[src/rtl/uart_pkg.sv]
// Shared UART definitions used by both the transmitter and the receiver:
// the FSM state encoding and the default frame and baud parameters.
package uart_pkg;

  typedef enum logic [2:0] {
    StIdle   = 3'd0,
    StStart  = 3'd1,
    StData   = 3'd2,
    StParity = 3'd3,
    StStop   = 3'd4
  } uart_state_e;

  localparam int unsigned NDataDefault = 8;
  localparam int unsigned MStopDefault = 1;
  localparam int unsigned NTickDefault = 16;

endpackage

[src/rtl/uart_tx.sv]
// UART transmitter: start bit, N_DATA data bits LSB first, optional parity bit, M_STOP stop bits.
// Define UART_TX_PARITY_EN to build in the parity bit.
module uart_tx
  import uart_pkg::*;
#(
  parameter int unsigned N_DATA          = NDataDefault,
  parameter int unsigned M_STOP          = MStopDefault,
  parameter int unsigned EVEN_ODD_PARITY = 1,
  parameter int unsigned N_TICK          = NTickDefault
) (
  input  logic              i_clk,
  input  logic              i_rst,
  input  logic              i_tick,
  input  logic              i_tx_start,
  input  logic [N_DATA-1:0] i_data,
  output logic              o_tx,
  output logic              o_tx_busy,
  output logic              o_tx_done
);

  localparam int unsigned TickW = (N_TICK > 1) ? $clog2(N_TICK) : 1;
  localparam int unsigned BitW  = $clog2(N_DATA + 1);

  if (M_STOP < 1 || M_STOP > 2 || EVEN_ODD_PARITY > 1) begin : g_bad_cfg
    $error("uart_tx: M_STOP must be 1 or 2 and EVEN_ODD_PARITY 0 or 1");
  end

  uart_state_e       state_q;
  logic [TickW-1:0]  tick_q;
  logic [BitW-1:0]   bit_q;
  logic [N_DATA-1:0] shreg_q;
  logic [N_DATA-1:0] shreg_nxt;
  logic              tx_q;
  logic              busy_q;
  logic              done_q;
  logic              bit_end;
`ifdef UART_TX_PARITY_EN
  logic              par_q;
`endif

  assign bit_end   = i_tick && (tick_q == TickW'(N_TICK - 1));
  assign shreg_nxt = shreg_q >> 1;

  always_ff @(posedge i_clk) begin
    if (i_rst) begin
      state_q <= StIdle;
      tick_q  <= '0;
      bit_q   <= '0;
      shreg_q <= '0;
      tx_q    <= 1'b1;
      busy_q  <= 1'b0;
      done_q  <= 1'b0;
`ifdef UART_TX_PARITY_EN
      par_q   <= 1'b0;
`endif
    end else begin
      done_q <= 1'b0;
      if (state_q != StIdle && i_tick) begin
        tick_q <= bit_end ? '0 : tick_q + 1'b1;
      end
      unique case (state_q)
        StIdle: begin
          // The done cycle still counts as part of the old frame, so starts are refused there.
          if (i_tx_start && !done_q) begin
            state_q <= StStart;
            shreg_q <= i_data;
            tick_q  <= '0;
            bit_q   <= '0;
            tx_q    <= 1'b0;
            busy_q  <= 1'b1;
`ifdef UART_TX_PARITY_EN
            par_q   <= (^i_data) ^ (EVEN_ODD_PARITY != 0);
`endif
          end
        end
        StStart: begin
          if (bit_end) begin
            state_q <= StData;
            tx_q    <= shreg_q[0];
          end
        end
        StData: begin
          if (bit_end) begin
            if (bit_q == BitW'(N_DATA - 1)) begin
              bit_q   <= '0;
`ifdef UART_TX_PARITY_EN
              state_q <= StParity;
              tx_q    <= par_q;
`else
              state_q <= StStop;
              tx_q    <= 1'b1;
`endif
            end else begin
              bit_q   <= bit_q + 1'b1;
              shreg_q <= shreg_nxt;
              tx_q    <= shreg_nxt[0];
            end
          end
        end
`ifdef UART_TX_PARITY_EN
        StParity: begin
          if (bit_end) begin
            state_q <= StStop;
            tx_q    <= 1'b1;
          end
        end
`endif
        StStop: begin
          if (bit_end) begin
            if (bit_q == BitW'(M_STOP - 1)) begin
              state_q <= StIdle;
              bit_q   <= '0;
              busy_q  <= 1'b0;
              done_q  <= 1'b1;
            end else begin
              bit_q <= bit_q + 1'b1;
            end
          end
        end
        default: begin
          state_q <= StIdle;
          tx_q    <= 1'b1;
          busy_q  <= 1'b0;
        end
      endcase
    end
  end

  assign o_tx      = tx_q;
  assign o_tx_busy = busy_q;
  assign o_tx_done = done_q;

endmodule
[config.mk]
export PLATFORM = ihp-sg13g2
export DESIGN_NAME = uart_tx
export DESIGN_NICKNAME = d
export VERILOG_FILES = /design/src/rtl/uart_pkg.sv /design/src/rtl/uart_tx.sv
export SDC_FILE = /design/constraint.sdc
export NUM_CORES = 1
export LEC_CHECK = 0
export BUFFER_PORTS_ARGS = -buffer_cell sg13g2_buf_1
export CORE_MARGIN = 24
export CORE_UTILIZATION = 58
export DETAILED_ROUTE_END_ITERATION = 12
export PLACE_DENSITY_LB_ADDON = 0.12
export SLEW_MARGIN = 20
export SYNTH_ARGS = -nofsm -noshare
export SYNTH_HDL_FRONTEND = slang
export SYNTH_SLANG_ARGS = --single-unit
[constraint.sdc]
create_clock -name i_clk -period 1.2 [get_ports i_clk]
set_input_delay 0.06 -clock i_clk [delete_from_list [all_inputs] [get_ports i_clk]]
set_output_delay 0.06 -clock i_clk [all_outputs]
set_load 0.05 [all_outputs]
* After elaboration in Yosys (flattened, before gate mapping) *
Cells that the tools add are included.

storage, ports and cells
  flip-flop bits (word level) = 22
  latch bits = 0
  RAM bits = 0
  bits in read-only memories = 0
  input bits = 12
  word-level logic and storage cells = 71
  memories = 0

cells by class
  $add $sub $neg = 2
  multiply operators = 0
  div/mod/pow operators = 0
  $lt $le $gt $ge = 0
  equality and inequality tests = 12
  shift operators = 0
  mux-type cells = 31
  bitwise logic cells = 3
  reduce and logical (&&, ||, !) cells = 16

operators by type and width
  kind                                                  number
  two-way mux 4 bit                                     9
  two-way mux 8 bit                                     3
  two-way mux 3 bit                                     6
  one-hot mux 8 bit (2 select lines)                    1
  AND reduction 4 bit                                   4
  inequality test 2 bit (second input constant)         7
  one-hot mux 3 bit (4 select lines)                    1
  one-hot mux 4 bit (3 select lines)                    1
  adder 4 x 1 -> 4 bit (second input constant)          2
  two-way mux 1 bit                                     8
  AND reduction 6 bit                                   1
  nonzero test 3 bit                                    2
  equality test 4 x 3 -> 1 bit (second input constant)  1
  equality test 4 bit (second input constant)           1
  zero test 4 bit                                       1
  one-hot mux 1 bit (4 select lines)                    1
  equality test 3 x 1 -> 1 bit (second input constant)  1
  equality test 3 x 2 -> 1 bit (second input constant)  1
  equality test 3 bit (second input constant)           1
  logical AND 1 bit                                     3
  zero test 3 bit                                       1
  inverter 1 bit                                        3
  one-hot mux 1 bit (3 select lines)                    1
  OR reduction 3 bit                                    1
  3 further kinds                                       3

* Depth between registers and ports, before layout *
Gate-level depths: netlist of run 1.

  depth after elaboration = 6
  mapped depth = 7

* Worst setup path before layout of run 1 *
Ideal clock, no wire load.

  path type = register -> register
  start = register done_q, in the netlist o_tx_done
  end = register bit_q[3]
  setup time = 0.127 ns
  arrival = 0.998 ns
  data required time = 1.073 ns
  setup slack = 0.075 ns
  stages on the path, launching flop included = 7
  buffers on the path = 1
  cells stage by stage = dfrbpq_1 -> nor2b_1 -> and2_1 -> a22oi_1 -> buf_4 -> or4_1 -> o21ai_1

between the ends
  cells in the longest elaborated chain, start to end = 4

RTL lines
  element                                 RTL line        RTL
  start, declared                         uart_tx.sv:35   logic done_q;
  start signal, assigned                  uart_tx.sv:52   done_q <= 1'b0;
  start signal, assigned                  uart_tx.sv:57   done_q <= 1'b0;
  start signal, assigned                  uart_tx.sv:114  done_q <= 1'b1;
  zero test 1 bit                         uart_tx.sv:64   if (i_tx_start && !done_q) begin
  logical AND 1 bit                       uart_tx.sv:64
  inequality test 2 bit (no source line)  --
  AND reduction 4 bit (no source line)    --
  end signal, assigned                    uart_tx.sv:94   bit_q <= bit_q + 1'b1;
  end signal, assigned                    uart_tx.sv:116  bit_q <= bit_q + 1'b1;
  end, declared                           uart_tx.sv:30   logic [BitW-1:0] bit_q;

No other way between the ends.
A chain may end at the register's enable or synchronous reset.

* Worst setup path after layout of run 1 *
  start = register tick_q[0]
  end = register bit_q[0]

between the ends
  cells in the longest elaborated chain, start to end = 4
  elaborated cells on any way between the ends = 5
  classes of those cells = 3 x eq/ne; 2 x reduce/logical

RTL lines
  element                                   RTL line       RTL
  start, declared                           uart_tx.sv:29  logic [TickW-1:0] tick_q;
  start signal, assigned                    uart_tx.sv:59  tick_q <= bit_end ? '0 : tick_q + 1'b1;
  equality test 4 bit (*)                   uart_tx.sv:41  assign bit_end = i_tick && (tick_q == TickW'(N_TICK - 1));
  logical AND 1 bit (*)                     uart_tx.sv:41
  inequality test 2 bit (no source line)    --
  AND reduction 4 bit (no source line) (*)  --

Mark *: on every way between the ends. The rest lies on a longest branch, timed or not.

==> run_results.csv, run 1 <==
group,metric,value,unit
routing,drt_first_pass_iters,4,
outcome,status,"complete, no violations",
floorplanning,die_y,113,um
floorplanning,core_area,3950,um2
logic_synthesis,synthTopCellsByArea,"dfrbpq_1 (43%), a21oi_1 (7.7%), nor3_1 (6.2%)",
clock_tree,cts_max_level,2,
timing,worst_slew_pin_slew,0.259,ns
timing,hold_viol_final,0,
logic_synthesis,ys_ff_latch,22,
critical_path,path_class,"reg -> reg",
clock_tree,cts-buffers-inserted,5,
timing,slew_headroom,89.7,%
timing,min_period_over_period,93.6,%
critical_path,worstPathRequired,1.28,ns
place,dp_cells,195,
critical_path,start_kind,"flip-flop",
power,powerDensity,511,nW/um2
logic_synthesis,synthTopCellsByCount,"dfrbpq_1 (22), a21oi_1 (21), nor3_1 (17)",
place,dpl_worst_slack,0.0423,ns
timing,rsz0062_at_grt,"false",
global_route,first_global_vias,1226,
clock_tree,cts_buffer_depth,2,
logic_synthesis,synth_most_common_cell,"dfrbpq_1",
routing,wl_per_cell,21.3,um
cells_and_area,final_util,69.5,%
cells_and_area,instances_no_fill,203,
logic_synthesis,synth_area,2490,um2
logic_synthesis,synth.top_cell.area_share,43.4,%
routing,wl,4.31,mm
clock_tree,cts_root_buf,"buf_2",
global_route,overflow,0,
routing,first_iter_violations,121,
floorplanning,taps,0,
global_route,grt_pass1_wl,7.17,mm
floorplanning,die_w,113,um
power,vdd_drop_max,0.00508,V
critical_path,cp.arrival,1.20,ns
global_route,track_usage,5.07,%
place,gp_congestion,0.458,
timing,fin_crit,1.12,ns
timing,finalSetupViolCount,0,
routing,ant_nets,0,
floorplanning,initial_utilization,63.0,%
routing,via_per_inst,5.93,
logic_synthesis,synthFlopType,"dfrbpq_1",
clock_tree,cts_tree,"built",
logic_synthesis,yosysWarnings,1,
worst_hold_path,hp-class,"in -> reg",
logic_synthesis,netlist_instances,157,
logic_synthesis,avgSynthCellArea,15.8,um2
timing,slew_viol_final,0,
place,placed_cell_area,2670,um2
cells_and_area,fillCellCount,201,
clock_tree,clk_pin_slew,0.07,ns
cells_and_area,drive_gt1_share,7.88,%
run,max-cap-violations,0,
timing,fmax,891,MHz
logic_synthesis,yosysSeqAreaShare,43.4,%
logic_synthesis,synth_cell_type_count,31,
critical_path,rrSetupSlack,0.08,ns
timing,fin_worst_skew,0.00965,ns
routing,vias,1203,
timing,fanout_violations,0,
floorplanning,rows,16,
cells_and_area,diodes,0,
place,hpwl,3.43,mm
critical_path,worst_setup_path_end_kind,"flip-flop",
timing,final.setup.tns,0,ns
logic_synthesis,yosysTopAreaCell,"dfrbpq_1",
floorplanning,ios,15,
clock_tree,cts_num_sinks,22,
clock_tree,clk_latency,0.20,ns
power,leakage,86.0,nW
global_route,grt_max_degree,9,
cells_and_area,num-nets-final,215,
timing,setup_slack,0.0772,ns
routing,drcViolationCount,0,
cells_and_area,areaGrowthSynthToFinish,10.4,%
place,io_buffers,14,
floorplanning,die-area,12900,um2
global_route,antenna_found_initial,0,
cells_and_area,design_area,2740,um2
critical_path,path_max_fanout,6,
==> per-layer routing <==
| layer | up-vias | routed length (um) | GRT usage (%) |
|---|---|---|---|
| Metal5 | - | 0 | 0 |
| Metal4 | 0 | 228 | 0 |
| Metal1 | 645 | - | - |
| Metal3 | 37 | 1690 | 6.94 |
| Metal2 | 521 | 2400 | 14.2 |
==> registers in the layout, indices dropped and copies added (netlist names) <==
name / flops
state_q: 3
o_tx_done: 1
o_tx: 1
bit_q: 4
tick_q: 4
shreg_q: 8
o_tx_busy: 1
==> what timing repair did <==
action | CTS | global route
hold buffers | 0 | 0
gates resized for setup | 0 | 4
setup buffers | 0 | 1
endpoints found under the hold margin | 0 | 0
setup endpoints to repair | 0 | 14
==> path summary, 6_finish.rpt <==
kind | from | cells past startpoint | endpoint
setup / recovery | tick_q[0]$_SDFF_PP0_ | 6 | bit_q[0]$_SDFFE_PP0P_
hold / removal | i_data[7] | 3 | shreg_q[7]$_SDFFE_PP0P_
setup reg to reg | tick_q[0]$_SDFF_PP0_ | 6 | bit_q[0]$_SDFFE_PP0P_
hold reg to reg | shreg_q[4]$_SDFFE_PP0P_ | 2 | shreg_q[4]$_SDFFE_PP0P_
==> cells in the final DEF, fill, tap and decap left out, types with 4 or more instances in the layout <==
| master | n |
|---|---|
| o21ai_1 | 12 |
| nand3_1 | 5 |
| buf_2 | 7 |
| mux2_1 | 8 |
| nor2b_1 | 6 |
| tiehi | 22 |
| nand2_1 | 9 |
| a21oi_1 | 21 |
| inv_1 | 8 |
| a22oi_1 | 4 |
| dfrbpq_1 | 22 |
| buf_1 | 25 |
| nor2_1 | 8 |
| nor3_1 | 17 |
==> final cells by class <==
type	instances	area [um2]	area share, %
Clock buffer	5	45.4	1.65
Clock inverter	2	10.9	0.397
Inverter	6	32.7	1.19
Multi-Input combinational cell	118	1200	43.8
Sequential cell	22	1080	39.3
Tie cell	22	160	5.82
Timing Repair Buffer	28	214	7.80
==> cell families after synthesis <==
| kind of cell | synth area share, % |
|---|---|
| AOI/OAI and AO/OA | 16.5 |
| xor gates and xnor gates | 1.17 |
| and+or+nand+nor | 24.8 |
| other | 0.292 |
| DFF | 43.4 |
| buffers and inverters | 8.03 |
| muxes | 5.84 |
==> report_power, final <==
part / total (W) / internal [W] / switching, W
sequential: 0.00103 / 0.00101 / 0.0000150
clock: 0.000248 / 0.0000884 / 0.000160
combinational: 0.000124 / 0.0000473 / 0.0000764
==> critical path, cell delays in order (launching register included) <==
cell and delay (ns):
dfrbpq_1 0.23, and3_2 0.18, and3_2 0.18, a22oi_1 0.09
buf_4 0.11, or3_1 0.14, a21oi_1 0.06
==> stage by stage <==
stage               total power, W  hold WS [ns]
global route               0.00146        0.0220
global placement           0.00116         0.256
finish                     0.00140        0.0374
floorplan                  0.00114         0.174
CTS                        0.00140        0.0335
detailed placement         0.00117         0.257
(Power assumes the default switching activity.)
==> inputs of run 2 (changes only) <==
ABC_AREA = 1   (was unset)
CAP_MARGIN = 30   (was unset)
MAX_ROUTING_LAYER = Metal4   (was unset)
==> run_results.csv, run 2 <==
group,metric,value,unit
outcome,status,"complete, no violations",
logic_synthesis,synth_compound_area_share,8.67,%
cells_and_area,areaGrowthSynthToFinish,16.1,%
logic_synthesis,avgSynthCellArea,14.2,um2
timing,fin_worst_skew,0.00790,ns
timing,fanout_violations,0,
timing,min_period_over_period,91.5,%
logic_synthesis,synth_cell_type_count,23,
cells_and_area,reg.largest.list,"shreg_q (8), bit_q (4), tick_q (4)",
cells_and_area,mostFrequentLayoutCells,"nand2_1 (24), buf_1 (24), tiehi (22)",
power,p_int,0.00168,W
global_route,grt_max_degree,9,
floorplanning,initial_utilization,61.9,%
timing,finalSetupViolCount,0,
power,vdd_drop_max,0.00905,V
place,io_buffers,14,
floorplanning,rows,16,
critical_path,rrSetupSlack,0.10,ns
timing,fmax,911,MHz
worst_hold_path,hp-class,"in -> reg",
timing,final.setup.tns,0,ns
cells_and_area,num-nets-final,233,
run,max-cap-violations,0,
routing,metal2Wirelength,2.24,mm
power,switching_power,0.000855,W
logic_synthesis,synth_most_common_cell,"nand2_1",
logic_synthesis,synthTopCellsByArea,"dfrbpq_1 (45%), nand2_1 (7.2%), a21oi_1 (6.4%)",
logic_synthesis,synth_mux_area_share,0,%
power,pwr-share-comb,39.5,%
timing,worst_slew_pin_slew,0.220,ns
global_route,antenna_found_initial,0,
timing,slew_viol_final,0,
global_route,track_usage,6.41,%
timing,hold_ws,0.121,ns
floorplanning,core_area,3890,um2
place,gp_congestion,0.588,
power,powerDensity,908,nW/um2
critical_path,worstPathRequired,1.27,ns
power,p_clk_share,9.5,%
routing,wl_metal3,1.51,mm
power,seqPwrFrac,51.0,%
clock_tree,clk_latency,0.20,ns
logic_synthesis,synthFlopType,"dfrbpq_1",
floorplanning,taps,0,
routing,wl_metal4,306,um
critical_path,crit_buf_inv,1,
floorplanning,ios,15,
cells_and_area,top_register,"shreg_q",
logic_synthesis,yosysWarnings,1,
cells_and_area,fillCellCount,197,
clock_tree,cts_buffer_depth,2,
routing,drt_first_pass_iters,4,
clock_tree,cts_num_sinks,22,
place,hpwl,3.23,mm
routing,first_iter_violations,90,
clock_tree,cts-buffers-inserted,5,
power,leakage,79.5,nW
clock_tree,cts_max_level,2,
timing,fin_crit,1.10,ns
logic_synthesis,yosysSeqAreaShare,44.8,%
routing,vias,1179,
clock_tree,cts_root_buf,"buf_2",
cells_and_area,drive_gt1_share,18.6,%
clock_tree,clk_pin_slew,0.06,ns
logic_synthesis,synth-simple-area-share,38.7,%
critical_path,start_kind,"flip-flop",
floorplanning,die_w,112,um
critical_path,cpMostUsedCell,"nand2_1",
logic_synthesis,synth.top_cell.area_share,44.8,%
routing,wl_per_cell,18.3,um
global_route,first_global_vias,1141,
cells_and_area,largest_reg_flops,8,
logic_synthesis,yosysTopAreaCell,"dfrbpq_1",
global_route,overflow,0,
routing,via_per_inst,5.33,
critical_path,cp_top_family,"simple AND/OR/NAND/NOR gates",
critical_path,cp.arrival,1.17,ns
global_route,grt_pass1_wl,6.43,mm
logic_synthesis,synthTopCellsByCount,"nand2_1 (24), dfrbpq_1 (22), a21oi_1 (17), nor2_1 (17), nor2b_1 (17)",
critical_path,path_max_fanout,4,
clock_tree,hold_buffers,0,
critical_path,path_class,"reg -> reg",
logic_synthesis,ys_ff_latch,22,
critical_path,crit_path_cell_trace,"nand2_1 > inv_1 > nand3_1 > nand2_2 > nand2_1 > nor2_1 > nand2_1 > nand2_1 > nor2b_1",
critical_path,critPathSlowestCell,"dfrbpq_1",
logic_synthesis,netlist_instances,169,
cells_and_area,final_util,71.8,%
logic_synthesis,synth_xor_area_share,1.21,%
critical_path,max_stage_delay,0.23,ns
cells_and_area,diodes,0,
routing,wl,4.05,mm
floorplanning,die-area,12600,um2
routing,drcViolationCount,0,
logic_synthesis,synth_comb_area_leader,"simple AND/OR/NAND/NOR gates",
logic_synthesis,synth_area,2410,um2
routing,ant_nets,0,
power,switching_share,33.7,%
timing,hold_viol_final,0,
timing,slew_headroom,91.2,%
floorplanning,die_y,112,um
critical_path,worst_setup_path_end_kind,"flip-flop",
clock_tree,cts_tree,"built",
==> run 2: changes by cell type after synthesis, sizes merged, moves of 4 or more <==
cell   change
nand2     +22
nor2      +17
inv       +13
nor2b     +13
mux2       -8
buf        -7
a21oi      -6
o21ai      -6
nor3       -5
a22oi      -4
==> run 2: path summary, 6_finish.rpt <==
| kind | from | endpoint | depth (start not counted) |
|---|---|---|---|
| worst min register to register | bit_q[3]$_SDFFE_PP0P_ | bit_q[3]$_SDFFE_PP0P_ | 2 |
| worst max register to register | bit_q[0]$_SDFFE_PP0P_ | state_q[1]$_SDFFE_PP0P_ | 9 |
| worst max-delay path | bit_q[0]$_SDFFE_PP0P_ | state_q[1]$_SDFFE_PP0P_ | 9 |
| worst min-delay path | i_tx_start | o_tx_busy$_SDFFE_PP0P_ | 3 |
==> run 2: power by group through the flow <==
stage / Combinational (W) / Clock, W / Sequential (W)
after floorplan: 0.000721 / 0 / 0.00133
after global placement: 0.000909 / 0 / 0.00130
after detailed placement: 0.000937 / 0 / 0.00131
after CTS: 0.000943 / 0.000250 / 0.00129
after global routing: 0.00112 / 0.000281 / 0.00130
final: 0.00100 / 0.000242 / 0.00129
==> run 2: kinds of logic (layout without fill, tap and decap cells) <==
group	after synthesis	after routing
simple gates	100	100
xor+xnor	2	2
other cells	1	22
buf+inv	21	52
flops	22	22
compound gates	23	23
==> run 2: worst min-delay path, cell delays in order <==
cell and delay (ns):
buf_1 0.07, nand3_1 0.08, a21oi_1 0.07
==> run 2: repair_timing <==
item / 4_1_cts / 5_1_grt
endpoints found under the setup margin: 0 / 12
setup buffers: 0 / 6
gates resized for setup: 0 / 6
==> run 2: through the flow <==
stage	total power (W)	instances	area (um2)	setup WS (ns)
after floorplan	0.00205	190	2560	0.193
after global placement	0.00221	208	2680	0.102
after detailed placement	0.00225	208	2680	0.0605
after CTS	0.00248	215	2730	0.0334
after global routing	0.00271	221	2790	-0.00287
final	0.00254	221	2790	0.102
==> run 2: area by class of cell <==
type | count | area [um2] | share of cell area [%]
tie | 22 | 160 | 5.71
sequential | 22 | 1080 | 38.7
clock inverter | 2 | 10.9 | 0.390
inverter | 19 | 123 | 4.42
clock buffer | 5 | 45.4 | 1.62
multi-input combinational | 125 | 1180 | 42.1
timing repair buffer | 26 | 198 | 7.08
==> run 2: layer usage <==
layer / global-route usage (%) / share of wire (%)
Metal3: 6.50 / 37
Metal2: 12.6 / 55
Metal4: 0.114 / 7.5
Metal5: - / 0
==> inputs of run 3 (changes only) <==
REMOVE_ABC_BUFFERS = 1   (was unset)
==> run_results.csv, run 3 (synthesized netlist as in run 2, its figures left out) <==
group,metric,value,unit
clock_tree,cts-buffers-inserted,5,
routing,wl_per_cell,18.8,um
clock_tree,hold_buffers,0,
cells_and_area,multiInputGateArea,1170,um2
critical_path,start_kind,"flip-flop",
clock_tree,cts_max_level,2,
cells_and_area,areaGrowthSynthToFinish,18.4,%
routing,wl,4.22,mm
floorplanning,taps,0,
cells_and_area,top_register,"shreg_q",
timing,slew_viol_final,0,
cells_and_area,reg.largest.list,"shreg_q (8), bit_q (4), tick_q (4)",
routing,ant_nets,0,
clock_tree,cts_root_buf,"buf_2",
place,hpwl,3.35,mm
outcome,status,"complete, no violations",
timing,min_period_over_period,96.0,%
critical_path,worst_setup_path_end_kind,"flip-flop",
run,max-cap-violations,0,
global_route,grt_max_degree,9,
timing,hold_viol_final,0,
power,power,0.00262,W
cells_and_area,mostFrequentLayoutCells,"nand2_1 (24), buf_1 (24), tiehi (22)",
global_route,track_usage,6.82,%
critical_path,cp.arrival,1.22,ns
cells_and_area,drive_gt1_share,19.2,%
clock_tree,clk_latency,0.20,ns
place,io_buffers,14,
global_route,grt_pass1_wl,6.84,mm
cells_and_area,fillCellCount,201,
power,vdd_drop_max,0.00732,V
critical_path,path_class,"reg -> reg",
floorplanning,rows,16,
cells_and_area,largest_reg_flops,8,
clock_tree,clk_pin_slew,0.07,ns
clock_tree,cts_tree,"built",
global_route,first_global_vias,1216,
power,leakage,76.9,nW
worst_hold_path,hp-class,"in -> reg",
cells_and_area,diodes,0,
clock_tree,cts_buffer_depth,2,
floorplanning,die-area,12600,um2
floorplanning,die_w,112,um
timing,worst_slew_pin_slew,0.225,ns
critical_path,path_max_fanout,8,
routing,first_iter_violations,91,
routing,vias,1175,
timing,fanout_violations,0,
cells_and_area,seqCellArea,1080,um2
global_route,antenna_found_initial,0,
floorplanning,die_y,112,um
cells_and_area,num-nets-final,236,
routing,via_per_inst,5.25,
power,powerDensity,919,nW/um2
floorplanning,initial_utilization,61.9,%
timing,fmax,868,MHz
critical_path,worstPathRequired,1.27,ns
timing,fin_crit,1.15,ns
routing,drcViolationCount,0,
floorplanning,ios,15,
timing,finalSetupViolCount,0,
place,gp_congestion,0.609,
timing,fin_worst_skew,0.0114,ns
routing,drt_first_pass_iters,4,
global_route,overflow,0,
timing,hold_ws,0.0920,ns
clock_tree,cts_num_sinks,22,
floorplanning,core_area,3890,um2
timing,slew_headroom,91.0,%
## run 3: changes by cell type in the layout (fill, tap and decap cells not counted)
cell and change:
buf_4 +1, dfrbpq_2 +1, nor2b_2 -2, buf_8 +2
dfrbpq_1 -1, nor2b_1 +2
## run 3: path summary, 6_finish.rpt
| kind | from | endpoint | slack [ns] | depth (start not counted) |
|---|---|---|---|---|
| max | tick_q[1]$_SDFF_PP0_ | shreg_q[2]$_SDFFE_PP0P_ | 0.05 | 11 |
| min | i_tx_start | o_tx_busy$_SDFFE_PP0P_ | 0.09 | 3 |
| max reg2reg | tick_q[1]$_SDFF_PP0_ | shreg_q[2]$_SDFFE_PP0P_ | 0.05 | 11 |
| min reg2reg | o_tx_busy$_SDFFE_PP0P_ | o_tx_busy$_SDFFE_PP0P_ | 0.31 | 2 |
## run 3: layer usage
| metal | global-route usage, % | vias to the layer above | routed length (um) |
|---|---|---|---|
| Metal1 | - | 641 | - |
| Metal5 | - | - | 0 |
| Metal3 | 7.88 | 37 | 1840 |
| Metal2 | 12.3 | 497 | 2160 |
| Metal4 | 0 | 0 | 219 |
## run 3: stage by stage
step	setup TNS [ns]	instance area, um2	setup WS (ns)	std cells	utilization [%]
5_1_grt	-0.220	2850	-0.0418	224	73.3
4_1_cts	0	2750	0.00177	215	70.7
3_5_place_dp	0	2690	0.0282	208	69.2
6_report	0	2850	0.0481	224	73.3
2_1_floorplan	0	2530	0.121	188	-
3_3_place_gp	0	2690	0.0812	208	69.2
## run 3: critical path: stages, from the launching register on
cell	delay, ns
dfrbpq_1	0.21
nand2_1	0.07
nor2b_2	0.07
nand2_2	0.10
nand2_2	0.05
nand2_2	0.10
inv_4	0.07
nand2_2	0.10
buf_4	0.11
inv_8	0.04
nor2_2	0.03
nor3_2	0.06
## run 3: report_power, final
group | internal (W) | switching [W]
sequential | 0.00122 | 0.0000716
clock | 0.0000885 | 0.000158
combinational | 0.000428 | 0.000651
## run 3: cell type report
class,count,share of cell area [%]
Timing Repair Buffer,29,9.10
Sequential cell,22,38.0
Inverter,19,4.33
Clock buffer,5,1.59
Tie cell,22,5.60
Clock inverter,2,0.382
Multi-Input combinational cell,125,41.0
## run 3: timing repair
action | CTS | global route
gates resized for setup | 0 | 5
setup buffers | 0 | 9
setup endpoints to repair | 0 | 14
